==> src/rtl/sram_serial_cmd_ctrl.sv <==
// Command sequencer in front of the SRAM top: turns parallel read/write commands
// into the serial shift/load/w_en/r_en pin protocol and returns read responses.
module sram_serial_cmd_ctrl #(
    parameter int ROWS       = 4,
    parameter int COLS       = 4,
    parameter int RD_TIMEOUT = 16,
    localparam int AW        = (ROWS > 1) ? $clog2(ROWS) : 1
) (
    input  logic            clk,
    input  logic            rst,
    input  logic            cmd_valid,
    output logic            cmd_ready,
    input  logic            cmd_we,
    input  logic [AW-1:0]   cmd_addr,
    input  logic [COLS-1:0] cmd_wdata,
    output logic            serial_in,
    output logic            shift,
    output logic            load,
    output logic            w_en,
    output logic            r_en,
    output logic [AW-1:0]   addr,
    input  logic            data_valid,
    input  logic [COLS-1:0] data_out,
    output logic            rsp_valid,
    input  logic            rsp_ready,
    output logic [COLS-1:0] rsp_rdata,
    output logic            rsp_err,
    output logic            wr_done
);

    localparam int CW = $clog2(COLS) + 1;
    localparam int TW = $clog2(RD_TIMEOUT + 1);
    localparam logic [CW-1:0] LAST_BIT  = CW'(COLS - 1);
    localparam logic [TW-1:0] LAST_WAIT = TW'(RD_TIMEOUT - 1);

    typedef enum logic [3:0] {
        IDLE, SHIFT, LOAD, GAP, WRITE, RD_SETUP, READ, RD_WAIT, RESP
    } state_t;

    state_t          r_state;
    state_t          w_stateNext;
    logic            w_accept;

    logic            r_cmdReady;
    logic            r_serialIn;
    logic            r_shift;
    logic            r_load;
    logic            r_wEn;
    logic            r_rEn;
    logic [AW-1:0]   r_addr;
    logic            r_rspValid;
    logic [COLS-1:0] r_rspRdata;
    logic            r_rspErr;
    logic            r_wrDone;
    logic [COLS-1:0] r_sreg;
    logic [CW-1:0]   r_bitCnt;
    logic [TW-1:0]   r_waitCnt;

    assign w_accept = (r_state == IDLE) && cmd_valid && r_cmdReady;

    always_ff @(posedge clk) begin
        if (rst) begin
            r_state <= IDLE;
        end else begin
            r_state <= w_stateNext;
        end
    end

    always_comb begin
        w_stateNext = r_state;
        case (r_state)
            IDLE:     if (w_accept) w_stateNext = cmd_we ? SHIFT : RD_SETUP;
            SHIFT:    if (r_bitCnt == LAST_BIT) w_stateNext = LOAD;
            LOAD:     w_stateNext = GAP;
            GAP:      w_stateNext = WRITE;
            WRITE:    w_stateNext = IDLE;
            RD_SETUP: w_stateNext = READ;
            READ:     w_stateNext = RD_WAIT;
            RD_WAIT:  if (data_valid || (r_waitCnt == LAST_WAIT)) w_stateNext = RESP;
            RESP:     if (rsp_ready) w_stateNext = IDLE;
            default:  w_stateNext = IDLE;
        endcase
    end

    // Strobes are decoded from the next state so every output lines up with the state it belongs to.
    always_ff @(posedge clk) begin
        if (rst) begin
            r_cmdReady <= 1'b1;
            r_serialIn <= 1'b0;
            r_shift    <= 1'b0;
            r_load     <= 1'b0;
            r_wEn      <= 1'b0;
            r_rEn      <= 1'b0;
            r_addr     <= '0;
            r_rspValid <= 1'b0;
            r_rspRdata <= '0;
            r_rspErr   <= 1'b0;
            r_wrDone   <= 1'b0;
            r_sreg     <= '0;
            r_bitCnt   <= '0;
            r_waitCnt  <= '0;
        end else begin
            r_cmdReady <= (w_stateNext == IDLE);
            r_shift    <= (w_stateNext == SHIFT);
            r_load     <= (w_stateNext == LOAD);
            r_wEn      <= (w_stateNext == WRITE);
            r_rEn      <= (w_stateNext == READ);
            r_rspValid <= (w_stateNext == RESP);
            r_wrDone   <= (r_state == WRITE);
            r_serialIn <= 1'b0;
            case (r_state)
                IDLE: begin
                    if (w_accept) begin
                        r_addr   <= cmd_addr;
                        r_sreg   <= cmd_wdata << 1;
                        r_bitCnt <= '0;
                        if (cmd_we) r_serialIn <= cmd_wdata[COLS-1];
                    end
                end
                SHIFT: begin
                    r_bitCnt <= r_bitCnt + 1'b1;
                    if (w_stateNext == SHIFT) begin
                        r_serialIn <= r_sreg[COLS-1];
                        r_sreg     <= r_sreg << 1;
                    end
                end
                READ: r_waitCnt <= '0;
                RD_WAIT: begin
                    r_waitCnt <= r_waitCnt + 1'b1;
                    if (data_valid) begin
                        r_rspRdata <= data_out;
                        r_rspErr   <= 1'b0;
                    end else if (r_waitCnt == LAST_WAIT) begin
                        r_rspRdata <= '0;
                        r_rspErr   <= 1'b1;
                    end
                end
                default: ;
            endcase
        end
    end

    assign cmd_ready = r_cmdReady;
    assign serial_in = r_serialIn;
    assign shift     = r_shift;
    assign load      = r_load;
    assign w_en      = r_wEn;
    assign r_en      = r_rEn;
    assign addr      = r_addr;
    assign rsp_valid = r_rspValid;
    assign rsp_rdata = r_rspRdata;
    assign rsp_err   = r_rspErr;
    assign wr_done   = r_wrDone;

endmodule

==> config.mk <==
export PLATFORM = ihp-sg13g2
export DESIGN_NAME = sram_serial_cmd_ctrl
export DESIGN_NICKNAME = d
export VERILOG_FILES = /design/src/rtl/sram_serial_cmd_ctrl.sv
export SDC_FILE = /design/constraint.sdc
export NUM_CORES = 1
export LEC_CHECK = 0
export BUFFER_PORTS_ARGS = -buffer_cell sg13g2_buf_2
export CORE_ASPECT_RATIO = 0.8
export CORE_UTILIZATION = 45
export CTS_CLUSTER_SIZE = 4
export DETAILED_ROUTE_END_ITERATION = 8
export PLACE_DENSITY = 0.65
export SLEW_MARGIN = 10
export SYNTH_ARGS = -nofsm -noshare
export SYNTH_HDL_FRONTEND = slang
export SYNTH_SLANG_ARGS = --single-unit
export TNS_END_PERCENT = 5
==> constraint.sdc <==
create_clock -name clk -period 2.7 [get_ports clk]
set_input_delay 0.135 -clock clk [delete_from_list [all_inputs] [get_ports clk]]
set_output_delay 0.135 -clock clk [all_outputs]
set_load 0.01 [all_outputs]
==> ihp-sg13g2_excerpts/config.mk <==
# From ihp-sg13g2/config.mk (excerpt)
# The design's config.mk overrides what is set with ?=.
export DONT_USE_CELLS += \
sg13g2_lgcp_1 \
sg13g2_sighold \
sg13g2_slgcp_1 \
sg13g2_dfrbp_2
export MIN_ROUTING_LAYER    ?= Metal2
export MAX_ROUTING_LAYER    ?= Metal5
==> ihp-sg13g2_excerpts/tech.lef <==
# From ihp-sg13g2/lef/sg13g2_tech.lef (excerpt)
LAYER Metal1
  TYPE ROUTING ;
  DIRECTION HORIZONTAL ;
  PITCH 0.42 ;
  WIDTH 0.16 ;
END Metal1
LAYER Metal2
  TYPE ROUTING ;
  DIRECTION VERTICAL ;
  PITCH 0.48 ;
  WIDTH 0.20 ;
END Metal2
LAYER Metal3
  TYPE ROUTING ;
  DIRECTION HORIZONTAL ;
  PITCH 0.42 ;
  WIDTH 0.20 ;
END Metal3
LAYER Metal4
  TYPE ROUTING ;
  DIRECTION VERTICAL ;
  PITCH 0.48 ;
  WIDTH 0.20 ;
END Metal4
LAYER Metal5
  TYPE ROUTING ;
  DIRECTION HORIZONTAL ;
  PITCH 0.42 ;
  WIDTH 0.20 ;
END Metal5
# From ihp-sg13g2/lef/sg13g2_stdcell.lef (excerpt)
SITE CoreSite
  CLASS CORE ;
  SIZE 0.48 BY 3.78 ;
END CoreSite
==> ihp-sg13g2_excerpts/setRC.tcl <==
# From ihp-sg13g2/setRC.tcl (excerpt)
# Resistance in kohm and capacitance in pF, per um of wire. Final timing uses extracted values instead.
set_layer_rc -layer Metal2 -resistance 2.53519E-03 -capacitance 1.69121E-04
set_layer_rc -layer Metal3 -resistance 1.54329E-03 -capacitance 1.82832E-04
set_layer_rc -layer Metal4 -resistance 6.31424E-04 -capacitance 1.66454E-04
set_layer_rc -layer Metal5 -resistance 6.84051E-04 -capacitance 8.57431E-05
set_wire_rc -signal -resistance 2.07259E-03 -capacitance 1.73072E-04
set_wire_rc -clock -resistance 2.48603E-03 -capacitance 1.44812E-04
==> ihp-sg13g2_excerpts/cells.lib <==
/* Excerpt of the cell library that the flow read, with its values unchanged. It holds, for a
   selection of cell families, the type with the most total area after synthesis of run 1. It also
   covers part of the worst setup path after layout of run 1. Delay tables are given for some arcs
   of that path, cut to the rows and columns near its slews and loads. Where several tables fit an
   arc's edges, the slowest sets its delay; tables that set no delay on this path are left out.
   Everything else is left out. */
/* ihp-sg13g2/lib/sg13g2_stdcell_typ_1p20V_25C.lib */
library (sg13g2_stdcell_typ_1p20V_25C) {
  delay_model : table_lookup;
  capacitive_load_unit (1,pf);
  leakage_power_unit : "1pW";
  time_unit : "1ns";
  voltage_unit : "1V";
  input_threshold_pct_fall : 50;
  input_threshold_pct_rise : 50;
  nom_temperature : 25;
  nom_voltage : 1.2;
  output_threshold_pct_fall : 50;
  output_threshold_pct_rise : 50;
  slew_lower_threshold_pct_fall : 20;
  slew_lower_threshold_pct_rise : 20;
  slew_upper_threshold_pct_fall : 80;
  slew_upper_threshold_pct_rise : 80;
  operating_conditions (sg13g2_stdcell_typ_1p20V_25C) {
    process : 1;
    temperature : 25;
    voltage : 1.2;
  }
  lu_table_template (TIMING_DELAY_7x7ds1) {
    variable_1 : input_net_transition;
    variable_2 : total_output_net_capacitance;
  }
  cell (sg13g2_a21o_1) {
    area : 12.7008;
    pin (X) {
      direction : "output";
      function : "((A1*A2)+B1)";
      max_capacitance : 0.3;
      timing () {
        related_pin : "B1";
        timing_sense : positive_unate;
        timing_type : combinational;
        when : "(A1 * !A2)";
        cell_rise (TIMING_DELAY_7x7ds1) {
          index_1 ("0.174, 0.3294");
          index_2 ("0.001, 0.0234, 0.039");
          values ( \
            "0.1082, 0.178382, 0.221807", \
            "0.137853, 0.21279, 0.256154" \
          );
        }
      }
    }
    pin (A1) {
      direction : "input";
      capacitance : 0.00271758;
      rise_capacitance : 0.00270998;
      fall_capacitance : 0.00272519;
    }
    pin (A2) {
      direction : "input";
      capacitance : 0.00280734;
      rise_capacitance : 0.00285139;
      fall_capacitance : 0.00276328;
    }
    pin (B1) {
      direction : "input";
      capacitance : 0.00263163;
      rise_capacitance : 0.00269596;
      fall_capacitance : 0.00256731;
    }
  }
  cell (sg13g2_a21oi_1) {
    area : 9.072;
    cell_leakage_power : 114.477;
    pin (Y) {
      direction : "output";
      function : "!((A1*A2)+B1)";
      max_capacitance : 0.3;
    }
    pin (A1) {
      direction : "input";
      capacitance : 0.00301392;
      rise_capacitance : 0.00298592;
      fall_capacitance : 0.00304192;
    }
    pin (A2) {
      direction : "input";
      capacitance : 0.00304949;
      rise_capacitance : 0.00309582;
      fall_capacitance : 0.00300316;
    }
    pin (B1) {
      direction : "input";
      capacitance : 0.00287829;
      rise_capacitance : 0.0029488;
      fall_capacitance : 0.00280779;
    }
  }
  cell (sg13g2_a221oi_1) {
    area : 14.5152;
    pin (Y) {
      direction : "output";
      function : "!((A1*A2)+(B1*B2)+C1)";
      max_capacitance : 0.3;
      timing () {
        related_pin : "A2";
        timing_sense : negative_unate;
        timing_type : combinational;
        when : "(A1 * B1 * !B2 * !C1)";
        cell_rise (TIMING_DELAY_7x7ds1) {
          index_1 ("0.0966, 0.174, 0.3294");
          index_2 ("0.001, 0.0234");
          values ( \
            "0.148888, 0.349803", \
            "0.16945, 0.373222", \
            "0.200227, 0.415539" \
          );
        }
      }
    }
    pin (A1) {
      direction : "input";
      capacitance : 0.00296655;
      rise_capacitance : 0.00294125;
      fall_capacitance : 0.00299185;
    }
    pin (A2) {
      direction : "input";
      capacitance : 0.00300247;
      rise_capacitance : 0.00305076;
      fall_capacitance : 0.00295419;
    }
    pin (B1) {
      direction : "input";
      capacitance : 0.00292453;
      rise_capacitance : 0.00291621;
      fall_capacitance : 0.00293285;
    }
    pin (B2) {
      direction : "input";
      capacitance : 0.00302059;
      rise_capacitance : 0.00308525;
      fall_capacitance : 0.00295594;
    }
    pin (C1) {
      direction : "input";
      capacitance : 0.0028559;
      rise_capacitance : 0.00293337;
      fall_capacitance : 0.00277843;
    }
  }
  cell (sg13g2_buf_1) {
    area : 7.2576;
    pin (X) {
      direction : "output";
      function : "A";
      max_capacitance : 0.3;
      timing () {
        related_pin : "A";
        timing_sense : positive_unate;
        timing_type : combinational;
        cell_rise (TIMING_DELAY_7x7ds1) {
          index_1 ("0.0186, 0.0966, 0.174");
          index_2 ("0.001, 0.0234, 0.039, 0.0648");
          values ( \
            "0.0497009, 0.115315, 0.158891, 0.230819", \
            "0.0829743, 0.149228, 0.192875, 0.26469", \
            "0.103788, 0.170779, 0.214343, 0.286279" \
          );
        }
      }
    }
    pin (A) {
      direction : "input";
      capacitance : 0.00226339;
      rise_capacitance : 0.00229273;
      fall_capacitance : 0.00223405;
    }
  }
  cell (sg13g2_dfrbpq_1) {
    area : 48.9888;
    cell_leakage_power : 510.516;
    pin (Q) {
      direction : "output";
      function : "IQ";
      max_capacitance : 0.3;
      timing () {
        related_pin : "CLK";
        timing_sense : non_unate;
        timing_type : rising_edge;
        cell_rise (TIMING_DELAY_7x7ds1) {
          index_1 ("0.0186, 0.0966");
          index_2 ("0.001, 0.0234, 0.039");
          values ( \
            "0.156312, 0.221556, 0.264872", \
            "0.193883, 0.259702, 0.303134" \
          );
        }
      }
    }
    pin (CLK) {
      direction : "input";
      capacitance : 0.00276968;
      rise_capacitance : 0.00296935;
      fall_capacitance : 0.00253673;
    }
    pin (D) {
      direction : "input";
      capacitance : 0.00141962;
      rise_capacitance : 0.00140953;
      fall_capacitance : 0.00142972;
    }
    pin (RESET_B) {
      direction : "input";
      capacitance : 0.00508666;
      rise_capacitance : 0.00509659;
      fall_capacitance : 0.00507838;
    }
    ff (IQ,IQN) {
      clear : "RESET_B'";
      clocked_on : "CLK";
      next_state : "D";
    }
  }
  cell (sg13g2_nand2b_1) {
    area : 9.072;
    pin (Y) {
      direction : "output";
      function : "!(!A_N*B)";
      max_capacitance : 0.3;
      timing () {
        related_pin : "A_N";
        timing_sense : positive_unate;
        timing_type : combinational;
        cell_rise (TIMING_DELAY_7x7ds1) {
          index_1 ("0.0186, 0.0966, 0.174");
          index_2 ("0.001, 0.0234, 0.039");
          values ( \
            "0.0520899, 0.117563, 0.161084", \
            "0.0854411, 0.151485, 0.195193", \
            "0.106475, 0.173123, 0.216762" \
          );
        }
      }
    }
    pin (A_N) {
      direction : "input";
      capacitance : 0.00224218;
      rise_capacitance : 0.0022721;
      fall_capacitance : 0.00221226;
    }
    pin (B) {
      direction : "input";
      capacitance : 0.00302537;
      rise_capacitance : 0.00314371;
      fall_capacitance : 0.00290704;
    }
  }
  cell (sg13g2_nor2_1) {
    area : 7.2576;
    cell_leakage_power : 82.9235;
    pin (Y) {
      direction : "output";
      function : "!(A+B)";
      max_capacitance : 0.3;
    }
    pin (A) {
      direction : "input";
      capacitance : 0.00304068;
      rise_capacitance : 0.00301218;
      fall_capacitance : 0.00306918;
    }
    pin (B) {
      direction : "input";
      capacitance : 0.00291906;
      rise_capacitance : 0.00299277;
      fall_capacitance : 0.00284534;
    }
  }
}
# Cells and area after synthesis of run 1, for the excerpt's cell types

Instances and area:

| library cell     | number | total area (µm²) |
|---|---|---|
| dfrbpq_1         | 29     | 1420.7 |
| a21oi_1          | 17     | 154.2 |
| a21o_1           | 8      | 101.6 |
| nor2_1           | 13     | 94.3 |
| nand2b_1         | 5      | 45.4 |
| a221oi_1         | 3      | 43.5 |
| buf_1            | 3      | 21.8 |
| other types (22) | 79     | 774.7 |
| total            | 157    | 2656.2 |

# Cell delays on the worst setup path of the routed design of run 1

Extracted parasitics: loads include the wires, and delays are computed at the effective capacitance, not at the whole load.

Kind: register -> register
Clock arrival at the launching flip-flop: 0.2211 ns

Arcs:

| library cell | pins     | edge in and out | input wire delay (ns) | slew at the input (ns) | fanout | load capacitance (pF) | cell delay (ns) | arrival at the output (ns) |
|---|---|---|---|---|---|---|---|---|
| dfrbpq_1     | CLK -> Q | rise -> rise    | 0.0000                | 0.0373                 | 3      | 0.0097                | 0.1907          | 0.4118 |
| buf_1        | A -> X   | rise -> rise    | 0.0001                | 0.0489                 | 8      | 0.0280                | 0.1411          | 0.5530 |
| nand2b_1     | A_N -> Y | rise -> rise    | 0.0002                | 0.1199                 | 4      | 0.0194                | 0.1460          | 0.6991 |
| buf_1        | A -> X   | rise -> rise    | 0.0002                | 0.1018                 | 8      | 0.0416                | 0.2010          | 0.9003 |
| a21o_1       | B1 -> X  | rise -> rise    | 0.0001                | 0.1743                 | 3      | 0.0133                | 0.1467          | 1.0471 |
| nand4_1      | C -> Y   | rise -> fall    | 0.0001                | 0.0669                 | 2      | 0.0084                | 0.1547          | 1.2020 |
| a221oi_1     | A2 -> Y  | fall -> rise    | 0.0000                | 0.1477                 | 1      | 0.0042                | 0.1917          | 1.3937 |

Data arrival time: 1.3938 ns
Required time: 2.7741 ns
Path slack: 1.3803 ns

==> qor.csv, run 1 <==
stage;metric;value;unit
cts;TritonCTS clock tree;built;
cts;CTS Root Cell;buf_4;
finish;Layout area overhead;23.0;%
drt;1st-iter DRT viols;111;
finish;n_diodes;0;
sta;Setup Viol. Count Final;0;
sta;Slew HR;0.873;
floorplan;# Taps;0;
sta;RSZ-0062 raised after global routing;false;
global_routing;number of global-route vias before repair;1293;
cts;cts hold-fix bufs;0;
synth;syn_area_per_cell;16.9;um^2
cts;CTS buffer count;9;
global_routing;global-route wire length before repair;7.70;mm
placement;hpwl dp;3.75;mm
sta;Hold Fails Final Rpt;0;
sta;max-fanout violation count;0;
floorplan;Initial Util;0.484;
sta;Slew Viols, Final;0;
sta;fmax;758;MHz
critical_path;Critical path origin;r_state[3];
sta;Worst Hold Slack;0.0819;ns
sta;Total Negative Setup Slacks;0;ns
finish;Nets;243;
drt;final WL;4.85;mm
min_path;WHS Path Cells;3;
global_routing;largest net degree at the start of global routing;9;
drt;wire length per cell;21.3;um
critical_path;Setup CP Type;flop to flop;
drt;# DRC;0;
critical_path;Data required, critical path;2.77;ns
synth;Syn Inst Count;157;
finish;proportion of layout cells with a drive suffix above 1;0.193;
global_routing;initial antenna violation count;0;
flow_run;maxcap violations;0;
cts;htree depth;3;
floorplan;die area;12500;um^2
cts;clock sinks;29;
cts;Bufs on Longest Clock Path;2;
cts;post-CTS resize count;0;
sta;Final min period;1.32;ns
synth;Syn Std Cell Area;2660;um^2
sta;Worst Tran Pin Value;0.319;ns
critical_path;Worst setup EP type;flop;
global_routing;grt total ovfl;0;
cts;post-CTS setup buffers;0;
power;Static Leak;0.153;uW
sta;Final period util;0.489;
cts;clock latency on the worst-skew pair;0.22;ns
floorplan;row count;17;
critical_path;Worst R2R Start;r_state[3];
synth;Yosys top cell area share;0.535;
placement;IO Port Bufs;30;
min_path;Worst Min Path Start;cmd_addr[0];
critical_path;largest fanout on the critical path;8;
drt;vias per cell;5.73;
critical_path;Critical Path Start Type;flop;
synth;Post-synth top flop;dfrbpq_1;
drt;via count;1307;
sta;clock skew;0.00259;ns
drt;first drt pass iteration count;4;
power;power per cell area;290;nW/um^2
run_status;status;complete, no violations;
floorplan;die width;121;um
floorplan;I/O pins;31;
global_routing;Tot GR Track Use;0.0571;
drt;post-route ant nets;0;
floorplan;die height;104;um
min_path;Hold WC Path Type;input port to flop;
critical_path;crit path DAT;1.39;ns
synth;area leader, netlist;dfrbpq_1;
synth;top cells by area, synth;dfrbpq_1, a21oi_1, a21o_1, nor2_1, nand2_1;
critical_path;r2r setup slk;1.38;ns
critical_path;R2R cell count;6;
synth;number of synthesized register bits;29;
placement;GP Congestion;0.506;
synth;Yosys cell types;29;
synth;Syn. warnings;1;
power;worst vdd ir;0.00247;V
floorplan;core box area;5490;um^2
cts;Clock transition at path regs;0.04;ns
synth;post-synthesis sequential area ratio;0.535;
[kinds of logic (layout without fill, tap and decap cells)]
kind of cell           count (synthesis)  after routing  synth area share
AO/OA/AOI/OAI                         37             37             0.146
multiplexers                           1              1           0.00683
AND/OR/NAND/NOR                       78             78             0.274
other                                  1             29           0.00273
buffers and inverters                 11             54            0.0355
flip-flops                            29             29             0.535
[where the power goes]
| part | switching [uW] | internal, uW |
|---|---|---|
| clock network | 103 | 125 |
| registers | 9.57 | 610 |
| logic | 61.0 | 40.8 |
[final timing paths]
kind,end
max,cmd_ready
min,addr[0]
max reg2reg,cmd_ready
min reg2reg,r_bitCnt[1]
[layout make-up]
| type | count | area, um^2 |
|---|---|---|
| fill | 301 | 2220 |
| tie | 29 | 210 |
| timing repair buffer | 39 | 337 |
| sequential | 29 | 1420 |
| multi-input combinational | 116 | 1130 |
| clock buffer | 9 | 131 |
| inverter | 3 | 16.3 |
| clock inverter | 3 | 16.3 |
[placed cells by master (no fill, tap or decap), types with 8 or more instances in the layout]
cell type	n
tiehi	29
nor3_1	8
buf_4	9
buf_2	30
a21oi_1	17
dfrbpq_1	29
a21o_1	8
buf_1	9
nor2_1	13
nand2_1	10
[stage by stage]
step / setup slack [ns] / instance area [um^2] / util / power (uW) / std cells
global route: 1.29 / 3270 / 0.595 / 992 / 228
floorplan: 1.76 / 2860 / - / 694 / 185
global placement: 1.51 / 3120 / 0.568 / 724 / 216
CTS: 1.39 / 3270 / 0.595 / 959 / 228
detailed placement: 1.40 / 3120 / 0.568 / 727 / 216
finish: 1.38 / 3270 / 0.595 / 949 / 228
[registers in the layout, indices dropped and copies added (netlist names)]
signal     cells
addr           2
r_en           1
r_waitCnt      5
rsp_rdata      4
load           1
wr_done        1
w_en           1
shift          1
cmd_ready      1
r_sreg         3
serial_in      1
r_bitCnt       3
rsp_err        1
r_state        4
[layer usage]
layer   part of all wire  wire (um)  vias to the layer above  global-route usage
Metal5            0.0029         14                        -                   0
Metal4             0.027        133                        3                   0
Metal3              0.44       2120                       39              0.0880
Metal2              0.53       2580                      578               0.146
Metal1                 -          -                      687                   -
[worst max-delay path: stages, from the launching register on]
cell and delay (ns):
dfrbpq_1 0.19, buf_1 0.14, nand2b_1 0.15, buf_1 0.20, a21o_1 0.15, nand4_1 0.15, a221oi_1 0.19
[cell usage after synthesis, types with 4 or more instances]
master and instances:
nand3_1 7, and2_1 7, a21o_1 8, nand3b_1 4, nor3_1 8, o21ai_1 7, nand2_1 10, nand4_1 6
a21oi_1 17, nor2b_1 6, nor2_1 13, dfrbpq_1 29, nand2b_1 5
Power figures use the tool's default switching activity.
==> run 2, diff against run 1 <==
--- a/config.mk
+++ b/config.mk
@@ -5,12 +5,13 @@
 export SDC_FILE = /design/constraint.sdc
 export NUM_CORES = 1
 export LEC_CHECK = 0
+export ABC_AREA = 1
 export BUFFER_PORTS_ARGS = -buffer_cell sg13g2_buf_2
 export CORE_ASPECT_RATIO = 0.8
 export CORE_UTILIZATION = 45
 export CTS_CLUSTER_SIZE = 4
 export DETAILED_ROUTE_END_ITERATION = 8
-export PLACE_DENSITY = 0.65
+export PLACE_DENSITY = 0.66
 export SLEW_MARGIN = 10
 export SYNTH_ARGS = -nofsm -noshare
 export SYNTH_HDL_FRONTEND = slang
==> constraint.sdc (replaced) <==
create_clock -name clk -period 1.25 [get_ports clk]
set_input_delay 0.0625 -clock clk [delete_from_list [all_inputs] [get_ports clk]]
set_output_delay 0.0625 -clock clk [all_outputs]
set_load 0.01 [all_outputs]
==> qor.csv, run 2 <==
stage;metric;value;unit;change
synth;main combinational cell family by area after synthesis;simple AND/OR/NAND/NOR gates;;
drt;via count;1161;;-11%
drt;vias per cell;5.09;;-11%
finish;max reg flops;5;;unchanged
critical_path;largest fanout on the critical path;5;;-3
synth;syn_area_per_cell;16.4;um^2;-3.2%
floorplan;core box area;5310;um^2;-3.4%
floorplan;row count;17;;unchanged
sta;Slew HR;0.891;;+0.0178
finish;Largest Register;r_waitCnt;;
cts;CTS Root Cell;buf_4;;
synth;top cells by area, synth;dfrbpq_1, a21oi_1, inv_1, nor2_1, o21ai_1;;
flow_run;maxcap violations;0;;unchanged
synth;area leader, netlist;dfrbpq_1;;
critical_path;max incr delay on CP;0.23;ns;+0.03 ns
global_routing;initial antenna violation count;0;;unchanged
global_routing;routing usage on Metal4;0;;unchanged
synth;number of synthesized register bits;29;;unchanged
critical_path;crit-path cells;nor2b_2 > nand2_2 > nor2_2 > nand3_1 > nand2_2 > nor2b_2 > nor2b_2 > nand3_1 > a21oi_2;;
drt;first drt pass iteration count;4;;unchanged
global_routing;number of global-route vias before repair;1148;;-11%
critical_path;Critical Path Start Type;flop;;
min_path;Hold WC Path Type;input port to flop;;
placement;GP Congestion;0.516;;+2.0%
floorplan;die width;118;um;-2.5%
placement;Place WS;0.0991;ns;-1.31 ns
critical_path;Worst setup EP type;flop;;
synth;Simple-Gate Fraction of Synth Area;0.217;;-0.0567
drt;post-route ant nets;0;;unchanged
sta;Final min period;1.17;ns;-0.147 ns
critical_path;Data required, critical path;1.35;ns;-1.42 ns
floorplan;I/O pins;31;;unchanged
sta;RSZ-0062 raised after global routing;true;;
placement;IO Port Bufs;30;;unchanged
finish;final core occ;0.593;;-0.00182
synth;top-count cell post-synth;dfrbpq_1;;
global_routing;Metal3 Resource Use GR;0.0909;;+0.00287
global_routing;grt total ovfl;0;;unchanged
floorplan;Initial Util;0.466;;-0.0177
finish;commonest non-fill, non-tap cell in the layout;buf_2;;
synth;post-synthesis sequential area ratio;0.575;;+0.0397
critical_path;Most common cell on crit path;nor2b_2;;
sta;Slew Viols, Final;0;;unchanged
synth;post-synthesis mux area share;0;;-0.00683
critical_path;Critical path origin;r_state[2];;
finish;cell area after layout;3150;um^2;-3.7%
critical_path;Slowest-stage cell, CP;dfrbpq_1;;
cts;clock sinks;29;;unchanged
cts;TritonCTS clock tree;built;;
floorplan;die area;11900;um^2;-4.8%
cts;Clock transition at path regs;0.04;ns;about the same
cts;htree depth;3;;unchanged
placement;hpwl dp;3.51;mm;-6.5%
synth;complex-gate fraction of the synthesized area;0.142;;-0.00392
global_routing;largest net degree at the start of global routing;9;;unchanged
critical_path;CP bufs+invs;0;;-2
critical_path;r2r setup slk;0.08;ns;-1.30 ns
sta;setup slack after layout;0.0775;ns;-1.30 ns
sta;max-fanout violation count;0;;unchanged
critical_path;Worst R2R Start;r_state[2];;
finish;Layout area overhead;27.2;%;
global_routing;layer with the highest usage;Metal2;;
synth;Syn Inst Count;151;;-3.8%
synth;Yosys cell types;22;;-24%
cts;cts hold-fix bufs;0;;unchanged
cts;Bufs on Longest Clock Path;2;;unchanged
synth;Post-synth top flop;dfrbpq_1;;
power;worst vdd ir;0.00382;V;+54%
synth;most frequent cells after synthesis;dfrbpq_1, inv_1, a21oi_1;;
critical_path;crit path DAT;1.27;ns;-0.12 ns
drt;wire length per cell;19.7;um;-7.4%
sta;fmax;853;MHz;+13%
global_routing;Metal2 GRT Util;0.138;;-0.00891
synth;Syn Std Cell Area;2470;um^2;-6.9%
power;power per cell area;632;nW/um^2;+120%
min_path;Worst Min Path Start;rst;;
finish;Nets;243;;unchanged
critical_path;Setup CP Type;flop to flop;;
sta;clock skew;0.00324;ns;+0.000651 ns
synth;xor and xnor area share after synthesis;0.00587;;+0.00587
finish;n_diodes;0;;unchanged
drt;1st-iter DRT viols;82;;-26%
finish;proportion of layout cells with a drive suffix above 1;0.228;;+0.0351
global_routing;global-route wire length before repair;7.10;mm;-7.8%
cts;post-CTS setup buffers;0;;unchanged
sta;Total Negative Setup Slacks;0;ns;unchanged
run_status;status;complete, no violations;;
cts;post-CTS resize count;0;;unchanged
cts;CTS buffer count;9;;unchanged
sta;Setup Viol. Count Final;0;;unchanged
placement;placed cell area;2970;um^2;-4.8%
sta;Final period util;0.938;;+0.449
finish;Fillers;293;;-2.7%
synth;Syn. warnings;1;;unchanged
synth;Yosys top cell area share;0.575;;+0.0397
sta;Hold Fails Final Rpt;0;;unchanged
global_routing;Tot GR Track Use;0.0558;;-0.00132
finish;commonest cells after routing, fill and taps aside;buf_2, dfrbpq_1, tiehi, inv_1, a21oi_1;;
floorplan;# Taps;0;;unchanged
power;Static Leak;0.149;uW;-2.6%
sta;Worst Tran Pin Value;0.274;ns;-0.0446 ns
cts;clock latency on the worst-skew pair;0.22;ns;about the same
drt;final WL;4.49;mm;-7.4%
drt;# DRC;0;;unchanged
critical_path;critical path's top delay family;simple AND/OR/NAND/NOR gates;;
floorplan;die height;101;um;-2.3%
[run 2: changes by cell type in the layout (fill, tap and decap cells not counted), sizes merged, moves of 4 or more]
cell | previous run | this run
nand4 | 6 | 0
o21ai | 7 | 11
nand3b | 4 | 0
a21o | 8 | 2
and2 | 7 | 1
nand2b | 5 | 0
inv | 6 | 26
a22oi | 1 | 7
nand2 | 10 | 14
[run 2: power breakdown]
part	switching, uW	total, uW	internal [uW]
Combinational	101	164	63.1
Sequential	18.7	1330	1310
Clock	223	492	270
Total	343	1990	1640
[run 2: logic make-up (layout without fill, tap and decap cells)]
group | Yosys count | in the layout
and+or+nand+nor | 59 | 59
AOI/OAI and AO/OA | 36 | 36
DFF | 29 | 29
buffers and inverters | 25 | 74
other | 1 | 29
xor gates and xnor gates | 1 | 1
[run 2: stage by stage]
stage,cells,hold WS (ns),power [uW]
floorplan,179,0.115,1440
global placement,212,0.245,1500
detailed placement,212,0.248,1510
CTS,224,0.0108,2000
global route,228,0.0157,2070
finish,228,0.0129,1990
[run 2: final timing paths]
check / end / depth (start not counted)
worst max register to register: serial_in / 9
worst min register to register: addr[1] / 2
worst max-delay path: serial_in / 9
worst min-delay path: r_sreg[1] / 2
[run 2: final cells by class]
type	instances	area (um^2)	area share
sequential	29	1420	0.452
timing repair buffer	39	337	0.107
clock buffer	9	131	0.0415
clock inverter	3	16.3	0.00519
inverter	23	127	0.0404
tie	29	210	0.0669
multi-input combinational	96	904	0.287
[run 2: per-layer routing]
| layer | wire length (um) | vias up |
|---|---|---|
| Metal1 | - | 644 |
| Metal2 | 2370 | 494 |
| Metal3 | 2000 | 23 |
| Metal4 | 123 | 0 |
| Metal5 | 0 | - |
==> run 3, diff against run 2 <==
--- a/config.mk
+++ b/config.mk
@@ -8,10 +8,10 @@
 export ABC_AREA = 1
 export BUFFER_PORTS_ARGS = -buffer_cell sg13g2_buf_2
 export CORE_ASPECT_RATIO = 0.8
-export CORE_UTILIZATION = 45
+export CORE_UTILIZATION = 48
 export CTS_CLUSTER_SIZE = 4
 export DETAILED_ROUTE_END_ITERATION = 8
-export PLACE_DENSITY = 0.66
+export PLACE_DENSITY = 0.7
 export SLEW_MARGIN = 10
 export SYNTH_ARGS = -nofsm -noshare
 export SYNTH_HDL_FRONTEND = slang
==> qor.csv, run 3 (synthesis results as in run 2) <==
stage;metric;value;unit;change
cts;clock sinks;29;;unchanged
finish;Largest Register;r_waitCnt;;
sta;fmax;889;MHz;+4.2%
sta;Setup Viol. Count Final;0;;unchanged
min_path;Hold WC Path Type;input port to flop;;
floorplan;die height;99.2;um;-2.1%
global_routing;initial antenna violation count;0;;unchanged
critical_path;r2r setup slk;0.12;ns;+0.05 ns
drt;final WL;4.36;mm;-2.9%
drt;WL Metal3;2.04;mm;+2.2%
global_routing;grt total ovfl;0;;unchanged
floorplan;die width;115;um;-2.2%
critical_path;Worst setup EP type;flop;;
sta;Final period util;0.900;;-0.0379
sta;Slew HR;0.892;;+0.00134
finish;Multi-input gate area;904;um^2;unchanged
finish;proportion of layout cells with a drive suffix above 1;0.238;;+0.00982
sta;setup slack after layout;0.125;ns;+0.0473 ns
cts;Bufs on Longest Clock Path;2;;unchanged
run_status;status;complete, no violations;;
sta;RSZ-0062 raised after global routing;false;;
cts;CTS Root Cell;buf_4;;
sta;clock skew;0.00508;ns;+0.00184 ns
critical_path;Critical Path Start Type;flop;;
drt;via count;1163;;+0.17%
global_routing;largest net degree at the start of global routing;9;;unchanged
cts;CTS buffer count;9;;unchanged
drt;vias per cell;5.12;;+0.61%
cts;TritonCTS clock tree;built;;
power;worst vdd ir;0.00952;V;+150%
flow_run;maxcap violations;0;;unchanged
power;power per cell area;631;nW/um^2;about the same
cts;clock latency on the worst-skew pair;0.22;ns;about the same
finish;Nets;242;;-0.41%
floorplan;die area;11400;um^2;-4.3%
floorplan;core box area;4820;um^2;-9.2%
finish;commonest cells after routing, fill and taps aside;buf_2, tiehi, dfrbpq_1, inv_1, a21oi_1;;
global_routing;Tot GR Track Use;0.0602;;+0.00440
critical_path;largest fanout on the critical path;5;;unchanged
placement;IO Port Bufs;30;;unchanged
sta;Worst Tran Pin Value;0.271;ns;-0.00337 ns
critical_path;R2R cell count;9;;unchanged
min_path;WHS Path Cells;2;;unchanged
drt;top layer in use;Metal4;;
sta;Total Negative Setup Slacks;0;ns;unchanged
finish;commonest non-fill, non-tap cell in the layout;buf_2;;
drt;# DRC;0;;unchanged
global_routing;global-route wire length before repair;7.42;mm;+4.5%
power;Static Leak;0.121;uW;-19%
placement;Post-Place Cells;212;;unchanged
sta;max-fanout violation count;0;;unchanged
sta;Final min period;1.13;ns;-0.0473 ns
cts;Clock transition at path regs;0.04;ns;about the same
drt;1st-iter DRT viols;58;;-29%
finish;Layout area overhead;27.1;%;
critical_path;Data required, critical path;1.35;ns;about the same
drt;post-route ant nets;0;;unchanged
drt;WL Metal4;33;um;-73%
drt;WL Metal2;2.28;mm;-3.6%
floorplan;Initial Util;0.513;;+0.0470
drt;wire length per cell;19.2;um;-2.5%
global_routing;number of global-route vias before repair;1264;;+10%
drt;first drt pass iteration count;4;;unchanged
floorplan;# Taps;0;;unchanged
finish;max reg flops;5;;unchanged
finish;FF/Latch Area;1420;um^2;+0.25%
placement;hpwl dp;3.44;mm;-2.0%
sta;Slew Viols, Final;0;;unchanged
sta;Hold Fails Final Rpt;0;;unchanged
critical_path;Setup CP Type;flop to flop;;
cts;htree depth;3;;unchanged
finish;n_diodes;0;;unchanged
placement;Place WS;0.0883;ns;-0.0108 ns
finish;non-filler cells, final;227;;-0.44%
cts;cts hold-fix bufs;0;;unchanged
floorplan;I/O pins;31;;unchanged
finish;Fillers;249;;-15%
placement;placed cell area;2970;um^2;unchanged
placement;GP Congestion;0.512;;-0.74%
critical_path;crit path DAT;1.23;ns;-0.04 ns
finish;cell area after layout;3140;um^2;-0.12%
floorplan;row count;16;;-1
## run 3: cell count changes in the layout (fill, tap and decap cells not counted)
cell,change
dfrbpq_2,+2
dfrbpq_1,-2
buf_1,-1
## run 3: path summary, 6_finish.rpt
path / to / startpoint
worst max-delay path: serial_in / r_state[2]
worst min register to register: addr[0] / addr[0]
worst min-delay path: rsp_rdata[1] / rst
worst max register to register: serial_in / r_state[2]
## run 3: report_power, final
part           internal, uW  switching, uW
Sequential             1310           18.0
Clock                   269            222
Combinational          62.6            101
Total                  1640            340
## run 3: final cells by class
type | count | area share
clock buffers | 9 | 0.0416
flip-flops and latches | 29 | 0.453
clock inverters | 3 | 0.00520
inverters | 23 | 0.0404
tie cells | 29 | 0.0670
repair buffers | 38 | 0.105
multi-input cells | 96 | 0.288
## run 3: repair_timing
| action | in CTS | in global routing |
|---|---|---|
| setup buffers | 0 | 3 |
| gates resized for setup | 0 | 2 |
| endpoints found under the setup margin | 0 | 7 |
## run 3: critical path, stage by stage, from the launching register on
cell,delay (ns)
dfrbpq_1,0.23
nor2b_2,0.16
nand2_2,0.10
nor2_2,0.10
nand3_1,0.12
nand2_2,0.07
nor2b_2,0.04
nor2b_2,0.09
nand3_1,0.05
a21oi_2,0.05
## run 3: layer usage
layer,vias to the layer above,GRT usage
Metal5,-,0
Metal1,644,-
Metal4,0,0
Metal2,506,0.155
Metal3,13,0.0954
## run 3: metrics by stage
stage	hold WS (ns)	utilization	power [uW]
floorplan	0.115	-	1440
global placement	0.234	0.616	1500
detailed placement	0.243	0.616	1500
CTS	0.00710	0.647	2000
global route	0.0111	0.652	2060
finish	0.0156	0.652	1980
